### src/rtl/fetch_sequencer.sv
// Instruction fetch front end: owns the program counter, captures the ROM
// word into a registered IF/ID slot with a valid/ready handshake, applies
// branch/jump redirects and stops fetching once a halt opcode is captured.
module fetch_sequencer #(
    parameter int               PC_W     = 16,
    parameter logic [PC_W-1:0]  RESET_PC = 16'd1,
    parameter logic [4:0]       HALT_OP  = 5'b11010
) (
    input  logic            clk,
    input  logic            reset,
    output logic [PC_W-1:0] rom_pc,
    input  logic [8:0]      rom_instr,
    output logic            if_valid,
    input  logic            if_ready,
    output logic [8:0]      if_instr,
    output logic [PC_W-1:0] if_pc,
    input  logic            redirect_valid,
    input  logic [PC_W-1:0] redirect_pc,
    input  logic            stall,
    input  logic            resume,
    output logic            halted,
    output logic [15:0]     fetch_count
);

    typedef enum logic {
        ST_RUN    = 1'b0,
        ST_HALTED = 1'b1
    } state_t;

    localparam logic [PC_W-1:0] PC_ONE = {{(PC_W-1){1'b0}}, 1'b1};

    state_t          state;
    logic [PC_W-1:0] pc;

    logic transfer;
    logic slot_free;
    logic is_halt_op;

    // Handshake and decode of the word currently presented by the ROM.
    always_comb begin
        transfer   = if_valid & if_ready;
        slot_free  = ~if_valid | if_ready;
        is_halt_op = (rom_instr[8:4] == HALT_OP);
    end

    // The ROM address is the pc register itself, never a combinational mux.
    assign rom_pc = pc;

    // Fetch FSM: pc, IF/ID slot, halt state and transfer counter.
    always_ff @(posedge clk) begin
        if (reset) begin
            state       <= ST_RUN;
            pc          <= RESET_PC;
            if_valid    <= 1'b0;
            if_instr    <= 9'd0;
            if_pc       <= '0;
            halted      <= 1'b0;
            fetch_count <= 16'd0;
        end else begin
            // Decode may take the slot in the same cycle it gets flushed, so
            // counting is independent of the state branches below.
            if (transfer && fetch_count != 16'hFFFF) begin
                fetch_count <= fetch_count + 16'd1;
            end

            case (state)
                ST_RUN: begin
                    if (redirect_valid) begin
                        pc       <= redirect_pc;
                        if_valid <= 1'b0;
                    end else if (stall) begin
                        if_valid <= if_valid & ~if_ready;
                    end else if (slot_free) begin
                        if_instr <= rom_instr;
                        if_pc    <= pc;
                        if_valid <= 1'b1;
                        if (is_halt_op) begin
                            // pc parks on the halt address; resume restarts at RESET_PC
                            state  <= ST_HALTED;
                            halted <= 1'b1;
                        end else begin
                            pc <= pc + PC_ONE;
                        end
                    end
                end
                ST_HALTED: begin
                    if (resume) begin
                        state    <= ST_RUN;
                        halted   <= 1'b0;
                        pc       <= RESET_PC;
                        if_valid <= 1'b0;
                    end else if (transfer) begin
                        if_valid <= 1'b0;
                    end
                end
                default: begin
                    state <= ST_RUN;
                end
            endcase
        end
    end

endmodule
### config.mk
export PLATFORM = ihp-sg13g2
export DESIGN_NAME = fetch_sequencer
export DESIGN_NICKNAME = d
export VERILOG_FILES = /design/src/rtl/fetch_sequencer.sv
export SDC_FILE = /design/constraint.sdc
export NUM_CORES = 1
export LEC_CHECK = 0
export BUFFER_PORTS_ARGS = -buffer_cell sg13g2_buf_2
export CELL_PAD_IN_SITES_DETAIL_PLACEMENT = 1
export CELL_PAD_IN_SITES_GLOBAL_PLACEMENT = 1
export CORE_MARGIN = 35
export CORE_UTILIZATION = 43
export CTS_BUF_LIST = sg13g2_buf_2
export DETAILED_ROUTE_END_ITERATION = 8
export GPL_TIMING_DRIVEN = 1
export PLACE_DENSITY = 0.89
export SYNTH_ARGS = -nofsm -noshare
export SYNTH_HDL_FRONTEND = slang
export SYNTH_SLANG_ARGS = --single-unit
### constraint.sdc
create_clock -name clk -period 1.6 [get_ports clk]
set_clock_uncertainty 0.1 [all_clocks]
set_input_delay 0.24 -clock clk [delete_from_list [all_inputs] [get_ports clk]]
set_output_delay 0.24 -clock clk [all_outputs]
set_load 0.03 [all_outputs]
# After elaboration in Yosys (flattened, before gate mapping)
# Cells that the tools add are included.
[word_totals]
ff_bits = 60
latch_bits = 0
ram_bits = 0
rom_bits = 0
elab_cells = 58
n_memories = 0
[classes]
add_sub_neg = 2
multipliers = 0
n_div = 0
n_lt_le_gt_ge = 0
n_eq_ne = 12
shifts = 0
n_mux = 24
bitwise = 8
reduce_logical = 5
[ops]
columns = ["cell", "n"]
rows = [
  ["two-way mux 16 bit", 5],
  ["adder 16 x 1 -> 16 bit (second input constant)", 2],
  ["case mux 16 bit (2 select lines)", 1],
  ["!= test 16 bit (second input constant)", 1],
  ["two-way mux 1 bit", 15],
  ["!= test 2 bit (second input constant)", 5],
  ["!= test 3 bit (second input constant)", 3],
  ["AND reduction 4 bit", 2],
  ["case mux 1 bit (2 select lines)", 3],
  ["== test 5 bit (second input constant)", 1],
  ["NOT 1 bit", 5],
  ["AND reduction 5 bit", 1],
  ["!= test 4 bit (second input constant)", 1],
  ["!= test 3 x 2 -> 1 bit (second input constant)", 1],
  ["AND 1 bit", 2],
  ["AND reduction 2 bit", 1],
  ["logical AND 1 bit", 1],
  ["bitwise OR 1 bit", 1],
]

# Depth between registers and ports, before layout
# Gate-level depths: netlist (run 1).
[depth]
word_depth = 6
ltp_mapped = 8
depth_no_buf = 5

# Worst setup path after synthesis (run 1)
# No wires, ideal clock.
[synth_path]
path_type = "reg2reg"
from = "register fetch_count[9]"
to = "register fetch_count[2]"
t_arrival_ns = 1.073
path_slack_ns = 0.305
path_stages_with_launch = 6
period_less_slack_ns = 1.295
cell_sequence = "dfrbpq_1 nand4_1 nor4_2 a21oi_2 xnor2_1 nor2_1"
[synth_between]
elab_chain_cells = 2
[synth_rtl]
columns = ["item", "line", "text"]
rows = [
  ["start, declared", "22", "output logic [15:0] fetch_count"],
  ["start signal, assigned", "63", "fetch_count <= fetch_count + 16'd1;"],
  ["!= test 16 bit", "62", "if (transfer && fetch_count != 16'hFFFF) begin"],
  ["logical AND 1 bit", "62", ""],
]
# No other way between the ends.
# A chain may end at the register's enable or synchronous reset.

# Worst setup path after layout (run 1)
[layout_path]
from = "input port rom_instr[6]"
to = "register pc[8] (netlist: rom_pc[8])"
[layout_between]
elab_chain_cells = 3
[layout_rtl]
columns = ["item", "line", "text"]
rows = [
  ["start, declared", "12", "input logic [8:0] rom_instr,"],
  ["== test 5 bit", "43", "is_halt_op = (rom_instr[8:4] == HALT_OP);"],
  ["!= test 3 bit (no source line)", "-", ""],
  ["AND reduction 4 bit (no source line)", "-", ""],
  ["end signal, assigned", "69", "pc <= redirect_pc;"],
  ["end signal, assigned", "82", "pc <= pc + PC_ONE;"],
  ["end, declared", "33", "logic [PC_W-1:0] pc;"],
]
# No other way between the ends.

==> results of run 1 <==
==> synthesized netlist by cell type (2+ instances only) <==
cell type / number / share of area (%)
xnor2_1: 2 / 0.50
a21oi_1: 44 / 6.9
nor3_1: 20 / 3.1
nand2_1: 62 / 7.7
o21ai_1: 26 / 4.1
or4_1: 2 / 0.50
xor2_1: 5 / 1.2
nor4_2: 3 / 1.1
nand4_1: 8 / 1.5
a21oi_2: 2 / 0.50
and4_1: 3 / 0.75
a21o_1: 3 / 0.66
a22oi_1: 11 / 2.1
and3_1: 3 / 0.66
nand3_1: 18 / 2.8
buf_1: 16 / 2.0
buf_2: 3 / 0.47
dfrbpq_1: 60 / 51
inv_1: 15 / 1.4
a221oi_1: 4 / 1.0
nand2b_1: 8 / 1.2
nor2_1: 29 / 3.6
nor4_1: 5 / 0.94
nor2b_1: 15 / 2.3
and2_1: 6 / 0.94
==> critical path: cells and delay by family <==
kind	cells	cell delay, ns
buf+inv	3	0.65
simple gates	2	0.35
compound gates	3	0.33
==> worst paths after layout <==
path / endpoint / cells after the start / slack, ns / startpoint
min: rom_pc[10] / 3 / 0.04 / redirect_pc[10]
max reg2reg: rom_pc[11] / 6 / 0.14 / rom_pc[1]
min reg2reg: if_instr[5] / 2 / 0.20 / if_instr[5]
max: rom_pc[8] / 8 / 0.12 / rom_instr[6]
==> cell type report <==
| class | instances | area (um2) | share of cell area, % |
|---|---|---|---|
| flip-flops and latches | 60 | 2940 | 39.0 |
| multi-input cells | 284 | 2640 | 35.0 |
| repair buffers | 133 | 1260 | 16.8 |
| tie cells | 60 | 435 | 5.78 |
| clock buffers | 17 | 154 | 2.05 |
| inverters | 15 | 81.6 | 1.08 |
| clock inverters | 4 | 21.8 | 0.289 |
==> power breakdown <==
group          total (mW)  internal, mW  switching, mW
sequential           2.11          2.07         0.0343
combinational       0.309         0.118          0.191
clock               0.569         0.213          0.356
total                2.99          2.41          0.580
==> routing by layer <==
metal   global-route usage [%]  part of all wire [%]  vias up
Metal5                       0                 0.031        -
Metal4                   0.128                   2.0        2
Metal3                    9.36                    42       52
Metal2                    16.3                    56     1522
Metal1                       -                     -     1689
==> sequential cells by signal, indices dropped and copies added, names as in the netlist <==
name and cells:
if_valid 1, rom_pc 16, halted 1, fetch_count 16
state 1, if_instr 9, if_pc 16
==> stage by stage <==
step | instances | hold slack [ns] | utilization, %
after floorplan | 438 | 0.246 | -
after global placement | 539 | 0.186 | 54.2
after detailed placement | 539 | 0.189 | 54.2
after CTS | 570 | 0.0273 | 56.8
after global routing | 573 | 0.00255 | 57.2
final | 573 | 0.0447 | 57.2
==> what timing repair did <==
item,CTS,global route
endpoints found under the hold margin,10,3
resized for setup,0,1
endpoints found under the setup margin,0,3
hold buffers,10,3
==> cells by family (layout without fill, tap and decap cells) <==
logic type                Yosys count  after routing  synth area share [%]
AOI/OAI and AO/OA                  90             90                  15.1
xor gates and xnor gates            7              7                  1.75
buffers and inverters              34            169                  3.87
DFF                                60             60                  50.6
muxes                               1              1                 0.312
other                               1             60                 0.125
and+or+nand+nor                   186            186                  28.2
==> results.txt, run 1 <==
max-fanout violation count -> 1
die height -> 186 um
crit path kind -> in -> reg
critical path's slowest cell -> dlygate4sd3_1
Clk pin slew, worst setup/hold paths -> 0.06 ns
slew of the pin with the lowest slew margin -> 0.383 ns
ratio of cells with drive above 1 in the final layout -> 20.2%
Port-buffer cells -> 89
Pwr Density -> 396 nW/um2
vias in the first global route -> 3391
RSZ-0062 raised after global routing -> no
vias -> 3265
Top FF cell, synth -> dfrbpq_1
root buffer cell -> buf_2
setup slack after layout -> 0.120 ns
fin crit period -> 1.48 ns
Post-DP Area -> 7150 um2
core area -> 13200 um2
crit share post-route -> 92.5%
hold crit path type -> in -> reg
Clk Latency, worst-skew pair -> 0.32 ns
Metal2 wire length -> 9120 um
Residual DRC -> 0
syn_area_per_cell -> 15.3 um2
Startpoint Class -> primary input
Worst Path Required -> 1.69 ns
Initial DRT Pass Iterations -> 4
total CTS buffers -> 17
routed length on Metal3 -> 6820 um
final hold vios -> 0
Antenna Cells -> 0
post-DR wirelength/cell -> 28.4 um
max incr delay on CP -> 0.37 ns
final wirelength -> 16300 um
FMAX -> 676 MHz
static leakage -> 323 nW
crit path max fanout -> 8
most common cell after layout, fill and taps aside -> buf_2
largest net degree at the start of global routing -> 17
max cap viols -> 0
crit path DAT -> 1.57 ns
Post-DP HPWL -> 13000 um
sequential fraction of the synthesis area -> 50.6%
crit path cell chain -> dlygate4sd3_1 > buf_2 > nand3b_1 > or2_1 > a21oi_1 > buf_2 > o21ai_1 > o21ai_1
area grow syn2layout -> 29.7%
setup TNS -> 0 ns
failing checks -> max-fanout violations
vias per cell -> 5.70
CP endpoint kind -> register
Filler cells -> 943
wire length on Metal4 -> 330 um
first-pass GRT wire length -> 24200 um
Setup Buffers After CTS -> 0
synthesis-stage register bit count -> 60
Slew Viols, Final -> 0
peak supply drop -> 0.00734 V
GRT Total Usage -> 6.27%
gp weighted congestion -> 0.545
Final ANT Viol Nets -> 0
clk buf depth -> 2
CTS tree -> built
initial DRC count -> 147
antenna violations before repair -> 0
YS warnings -> 1
Nets -> 602
Die Wd -> 186 um
IO Pins -> 90
most frequent cells in the layout -> buf_2 (108), nand2_1 (62), dfrbpq_1 (60), tiehi (60), a21oi_1 (44)
Tot Pwr -> 2.99 mW
CTS HTree Levels -> 4
Distinct cells, synth -> 31
cell area after layout -> 7540 um2
DP Worst Slack -> 0.116 ns
cell area after synthesis -> 5810 um2
number of setup violations in the final report -> 0
post-synthesis instance total -> 379
Die Area -> 34700 um2
clk sink count -> 60
initial cell density of the core -> 44.1%
FP Rows -> 30
status -> complete, but fails checks
GRT overflow -> 0
n_taps -> 0
Slew HR -> 84.7%
No activity file was read; power rests on OpenSTA's default activity.
==> run 2: changes to the inputs <==
- MAX_ROUTING_LAYER: default -> Metal4
==> results.txt, run 2 (synthesized netlist as in run 1, its figures left out) <==
status -> complete, but fails checks
failing checks -> max-fanout violations
crit path DAT -> 1.57 ns
Slew HR -> 84.5%
IO Pins -> 90
Hold Startpoint -> redirect_pc[10]
initial DRC count -> 159
setup slack, reg-to-reg -> 0.15 ns
CTS HTree Levels -> 4
tightest hold margin -> 0.0488 ns
number of setup violations in the final report -> 0
max-fanout violation count -> 1
root buffer cell -> buf_2
Post-Place Cells -> 539
FMAX -> 673 MHz
r2r worst-path depth -> 6
crit path max fanout -> 8
Reg2Reg Capture Point -> rom_pc[11]
vias -> 3266
final hold vios -> 0
DP Worst Slack -> 0.116 ns
Worst R2R Start -> rom_pc[1]
first-pass GRT wire length -> 24300 um
antenna violations before repair -> 0
CTS tree -> built
largest net degree at the start of global routing -> 17
gp weighted congestion -> 0.678
Initial DRT Pass Iterations -> 4
Die Area -> 34700 um2
most common cell after layout, fill and taps aside -> buf_2
Final ANT Viol Nets -> 0
Port-buffer cells -> 89
Slew Viols, Final -> 0
vias per cell -> 5.70
Worst Path Required -> 1.68 ns
Pwr Density -> 395 nW/um2
clk sink count -> 60
final wirelength -> 16300 um
Clk Latency, worst-skew pair -> 0.32 ns
hold crit path type -> in -> reg
slew of the pin with the lowest slew margin -> 0.389 ns
most frequent cells in the layout -> buf_2 (108), nand2_1 (62), dfrbpq_1 (60), tiehi (60), a21oi_1 (44)
max cap viols -> 0
area grow syn2layout -> 29.7%
Filler cells -> 943
die height -> 186 um
setup slack after layout -> 0.114 ns
Die Wd -> 186 um
Nets -> 602
Post-DP Area -> 7150 um2
setup TNS -> 0 ns
vias in the first global route -> 3423
Clk pin slew, worst setup/hold paths -> 0.06 ns
FP Rows -> 30
CP endpoint kind -> register
hold endpoint -> rom_pc[10]
post-DR wirelength/cell -> 28.4 um
Residual DRC -> 0
peak supply drop -> 0.00736 V
Hold Crit Depth -> 3
Startpoint Class -> primary input
crit share post-route -> 92.9%
crit path kind -> in -> reg
ratio of cells with drive above 1 in the final layout -> 20.2%
Finished Core Util -> 57.2%
total CTS buffers -> 17
static leakage -> 323 nW
Post-DP HPWL -> 13000 um
n_taps -> 0
Final Non-Filler Cells -> 573
core area -> 13200 um2
crit path launch -> rom_instr[6]
Tot Pwr -> 2.98 mW
cell area after layout -> 7540 um2
clk buf depth -> 2
initial cell density of the core -> 44.1%
Antenna Cells -> 0
GRT Total Usage -> 8.69%
fin crit period -> 1.49 ns
RSZ-0062 raised after global routing -> no
GRT overflow -> 0
## run 2: cell counts in the layout (fill, tap and decap cells not counted)
No cell type changed its count.
## run 2: metal layers
layer,track usage [%],up-vias,wire length (um)
Metal5,-,-,0
Metal4,0.128,0,519
Metal3,9.25,72,6850
Metal2,16.5,1502,8890
Metal1,-,1692,-
## run 2: layout make-up
| type | instances | area (um2) | share of cell area [%] |
|---|---|---|---|
| inverters | 15 | 81.6 | 1.08 |
| multi-input cells | 284 | 2640 | 35.0 |
| repair buffers | 133 | 1260 | 16.8 |
| clock buffers | 17 | 154 | 2.05 |
| flip-flops and latches | 60 | 2940 | 39.0 |
| tie cells | 60 | 435 | 5.78 |
| clock inverters | 4 | 21.8 | 0.289 |
## run 2: worst max path at each step
| stage | to | slack (ns) | cells past startpoint |
|---|---|---|---|
| finish | rom_pc[8] | 0.11 | 8 |
| global route | fetch_count[2] | 0.04 | 5 |
| CTS | rom_pc[8] | 0.08 | 8 |
| detailed placement | rom_pc[8] | 0.12 | 7 |
| global placement | rom_pc[8] | 0.20 | 7 |
| floorplan | fetch_count[2] | 0.31 | 5 |
## run 2: worst max-delay path, stage by stage
cell and delay, ns:
dlygate4sd3_1 0.37, buf_2 0.09, nand3b_1 0.17, or2_1 0.18, a21oi_1 0.18, buf_2 0.19, o21ai_1 0.10, o21ai_1 0.05
## run 2: timing repair
action | CTS | global route
endpoints found under the setup margin | 0 | 4
setup buffers | 0 | 0
endpoints found under the hold margin | 10 | 3
hold buffers | 10 | 3
resized for setup | 0 | 1
## run 2: report_power, final
part	switching, mW	internal (mW)
registers	0.0337	2.07
logic	0.190	0.118
clock network	0.350	0.213
==> run 3: changes to the inputs <==
- ABC_AREA: default -> 1
- CORE_UTILIZATION: 43 -> 42
==> results.txt, run 3 <==
status -> complete, but fails checks
failing checks -> negative hold slack, max-fanout violations, negative setup slack
Finished Core Util -> 61.2%
syn_area_per_cell -> 14.8 um2
sw frac -> 21.1%
DP Worst Slack -> -0.0115 ns
crit path max fanout -> 3
top cell type's share of synthesized area -> 53.8%
CTS tree -> built
cell area after synthesis -> 5460 um2
ratio of cells with drive above 1 in the final layout -> 25.8%
Nets -> 631
post-DR wirelength/cell -> 28.4 um
vias per cell -> 5.37
synthesis-stage register bit count -> 60
core area -> 12500 um2
GRT overflow -> 0
Distinct cells, synth -> 24
cell taking the most area after synthesis -> dfrbpq_1
Slew HR -> 86.1%
CP endpoint kind -> register
Pwr Density -> 429 nW/um2
antenna violations before repair -> 0
cell-internal power -> 2.59 mW
clk sink count -> 60
Slew Viols, Final -> 0
FMAX -> 602 MHz
YS warnings -> 1
Residual DRC -> 0
Post-Place Cells -> 539
max-fanout violation count -> 1
root buffer cell -> buf_2
area grow syn2layout -> 39.7%
Clk Latency, worst-skew pair -> 0.33 ns
peak supply drop -> 0.00583 V
Initial DRT Pass Iterations -> 4
vias in the first global route -> 3270
Final Non-Filler Cells -> 613
RSZ-0062 raised after global routing -> yes
Clk pin slew, worst setup/hold paths -> 0.07 ns
Final ANT Viol Nets -> 0
Antenna Cells -> 0
CTS HTree Levels -> 4
die height -> 184 um
GRT Total Usage -> 8.39%
Reg power frac -> 65.4%
static leakage -> 267 nW
Startpoint Class -> register
Worst Path Required -> 1.69 ns
Die Wd -> 184 um
Comb power frac -> 11.9%
tightest hold margin -> -0.0104 ns
dominant cells by area after synthesis -> dfrbpq_1 (54%), o21ai_1 (7.5%), a21oi_1 (7.3%)
post-synthesis instance total -> 370
most common cell after layout, fill and taps aside -> buf_2
most frequent cell after synthesis -> dfrbpq_1
max cap viols -> 0
FP Rows -> 29
hold crit path type -> in -> reg
setup slack after layout -> -0.0606 ns
slew of the pin with the lowest slew margin -> 0.347 ns
Clock Power Share -> 22.7%
Top FF cell, synth -> dfrbpq_1
crit path DAT -> 1.75 ns
most frequent cells in the layout -> buf_2 (122), buf_1 (64), tiehi (60)
crit share post-route -> 104%
initial cell density of the core -> 43.8%
Port-buffer cells -> 89
fin crit period -> 1.66 ns
crit path kind -> reg -> reg
Die Area -> 33900 um2
Post-DP HPWL -> 12200 um
initial DRC count -> 159
n_taps -> 0
IO Pins -> 90
final hold vios -> 2
sequential fraction of the synthesis area -> 53.8%
vias -> 3292
clk buf depth -> 2
final wirelength -> 17400 um
Post-synth top cells -> dfrbpq_1 (60), inv_1 (55), o21ai_1 (45)
gp weighted congestion -> 0.665
setup TNS -> -0.218 ns
first-pass GRT wire length -> 22900 um
Psw -> 691 uW
number of setup violations in the final report -> 5
total CTS buffers -> 17
largest net degree at the start of global routing -> 17
run 3: cell count changes after synthesis, sizes merged, moves of 10 or more:
cell	before	now
a22oi	11	0
nor2b	15	5
inv	15	57
o21ai	26	45
nand2	62	41
run 3: per-stage QoR:
stage / instance area, um2 / power, mW
final: 7640 / 3.28
after global routing: 7640 / 3.40
after CTS: 7240 / 3.25
after detailed placement: 6860 / 2.53
after global placement: 6860 / 2.52
after floorplan: 5890 / 2.38
run 3: critical path: stages (launching register included):
cell and delay (ns):
dfrbpq_2 0.22, nand3_1 0.16, nor2b_2 0.12, nand2_2 0.08, nor2b_2 0.07, nand3_1 0.13
nor2_2 0.10, nand2_2 0.07, nor2_2 0.06, nand3_1 0.09, nor2b_1 0.10, nand3_1 0.14
a21oi_1 0.09
run 3: cells by family after synthesis:
logic type                synth area share [%]
and+or+nand+nor                           20.9
other                                    0.133
DFF                                       53.8
xor gates and xnor gates                 0.531
AOI/OAI and AO/OA                         16.6
buffers and inverters                     8.03
run 3: final timing paths:
kind | start | end | slack [ns] | cells after the start
min reg2reg | if_pc[10] | if_pc[10] | 0.19 | 2
max | fetch_count[2] | fetch_count[15] | -0.06 | 12
max reg2reg | fetch_count[2] | fetch_count[15] | -0.06 | 12
min | reset | fetch_count[11] | -0.01 | 2
run 3: timing repair:
| item | CTS | global route |
|---|---|---|
| gates resized for setup | 8 | 27 |
| endpoints found under the setup margin | 6 | 27 |
| hold buffers | 2 | 7 |
| endpoints found under the hold margin | 5 | 10 |
| setup buffers | 6 | 27 |
| pin swaps | 4 | 13 |
run 3: layout make-up:
| type | count | area (um2) |
|---|---|---|
| Sequential cell | 60 | 2950 |
| Clock inverter | 4 | 21.8 |
| Clock buffer | 28 | 254 |
| Timing Repair Buffer | 169 | 1500 |
| Multi-Input combinational cell | 235 | 2140 |
| Inverter | 57 | 332 |
| Fill cell | 924 | 4830 |
| Tie cell | 60 | 435 |
run 3: power by group through the flow:
stage                     clock, mW  combinational (mW)  sequential [mW]
after global placement            0               0.348             2.17
after detailed placement          0               0.358             2.18
final                         0.744               0.392             2.14
after CTS                     0.745               0.366             2.14
after floorplan                   0               0.138             2.24
after global routing          0.822               0.432             2.14
run 3: metal layers:
metal	routed length [um]	GRT usage [%]
Metal3	6900	8.86
Metal4	679	0.258
Metal2	9800	15.9
Metal5	0	-
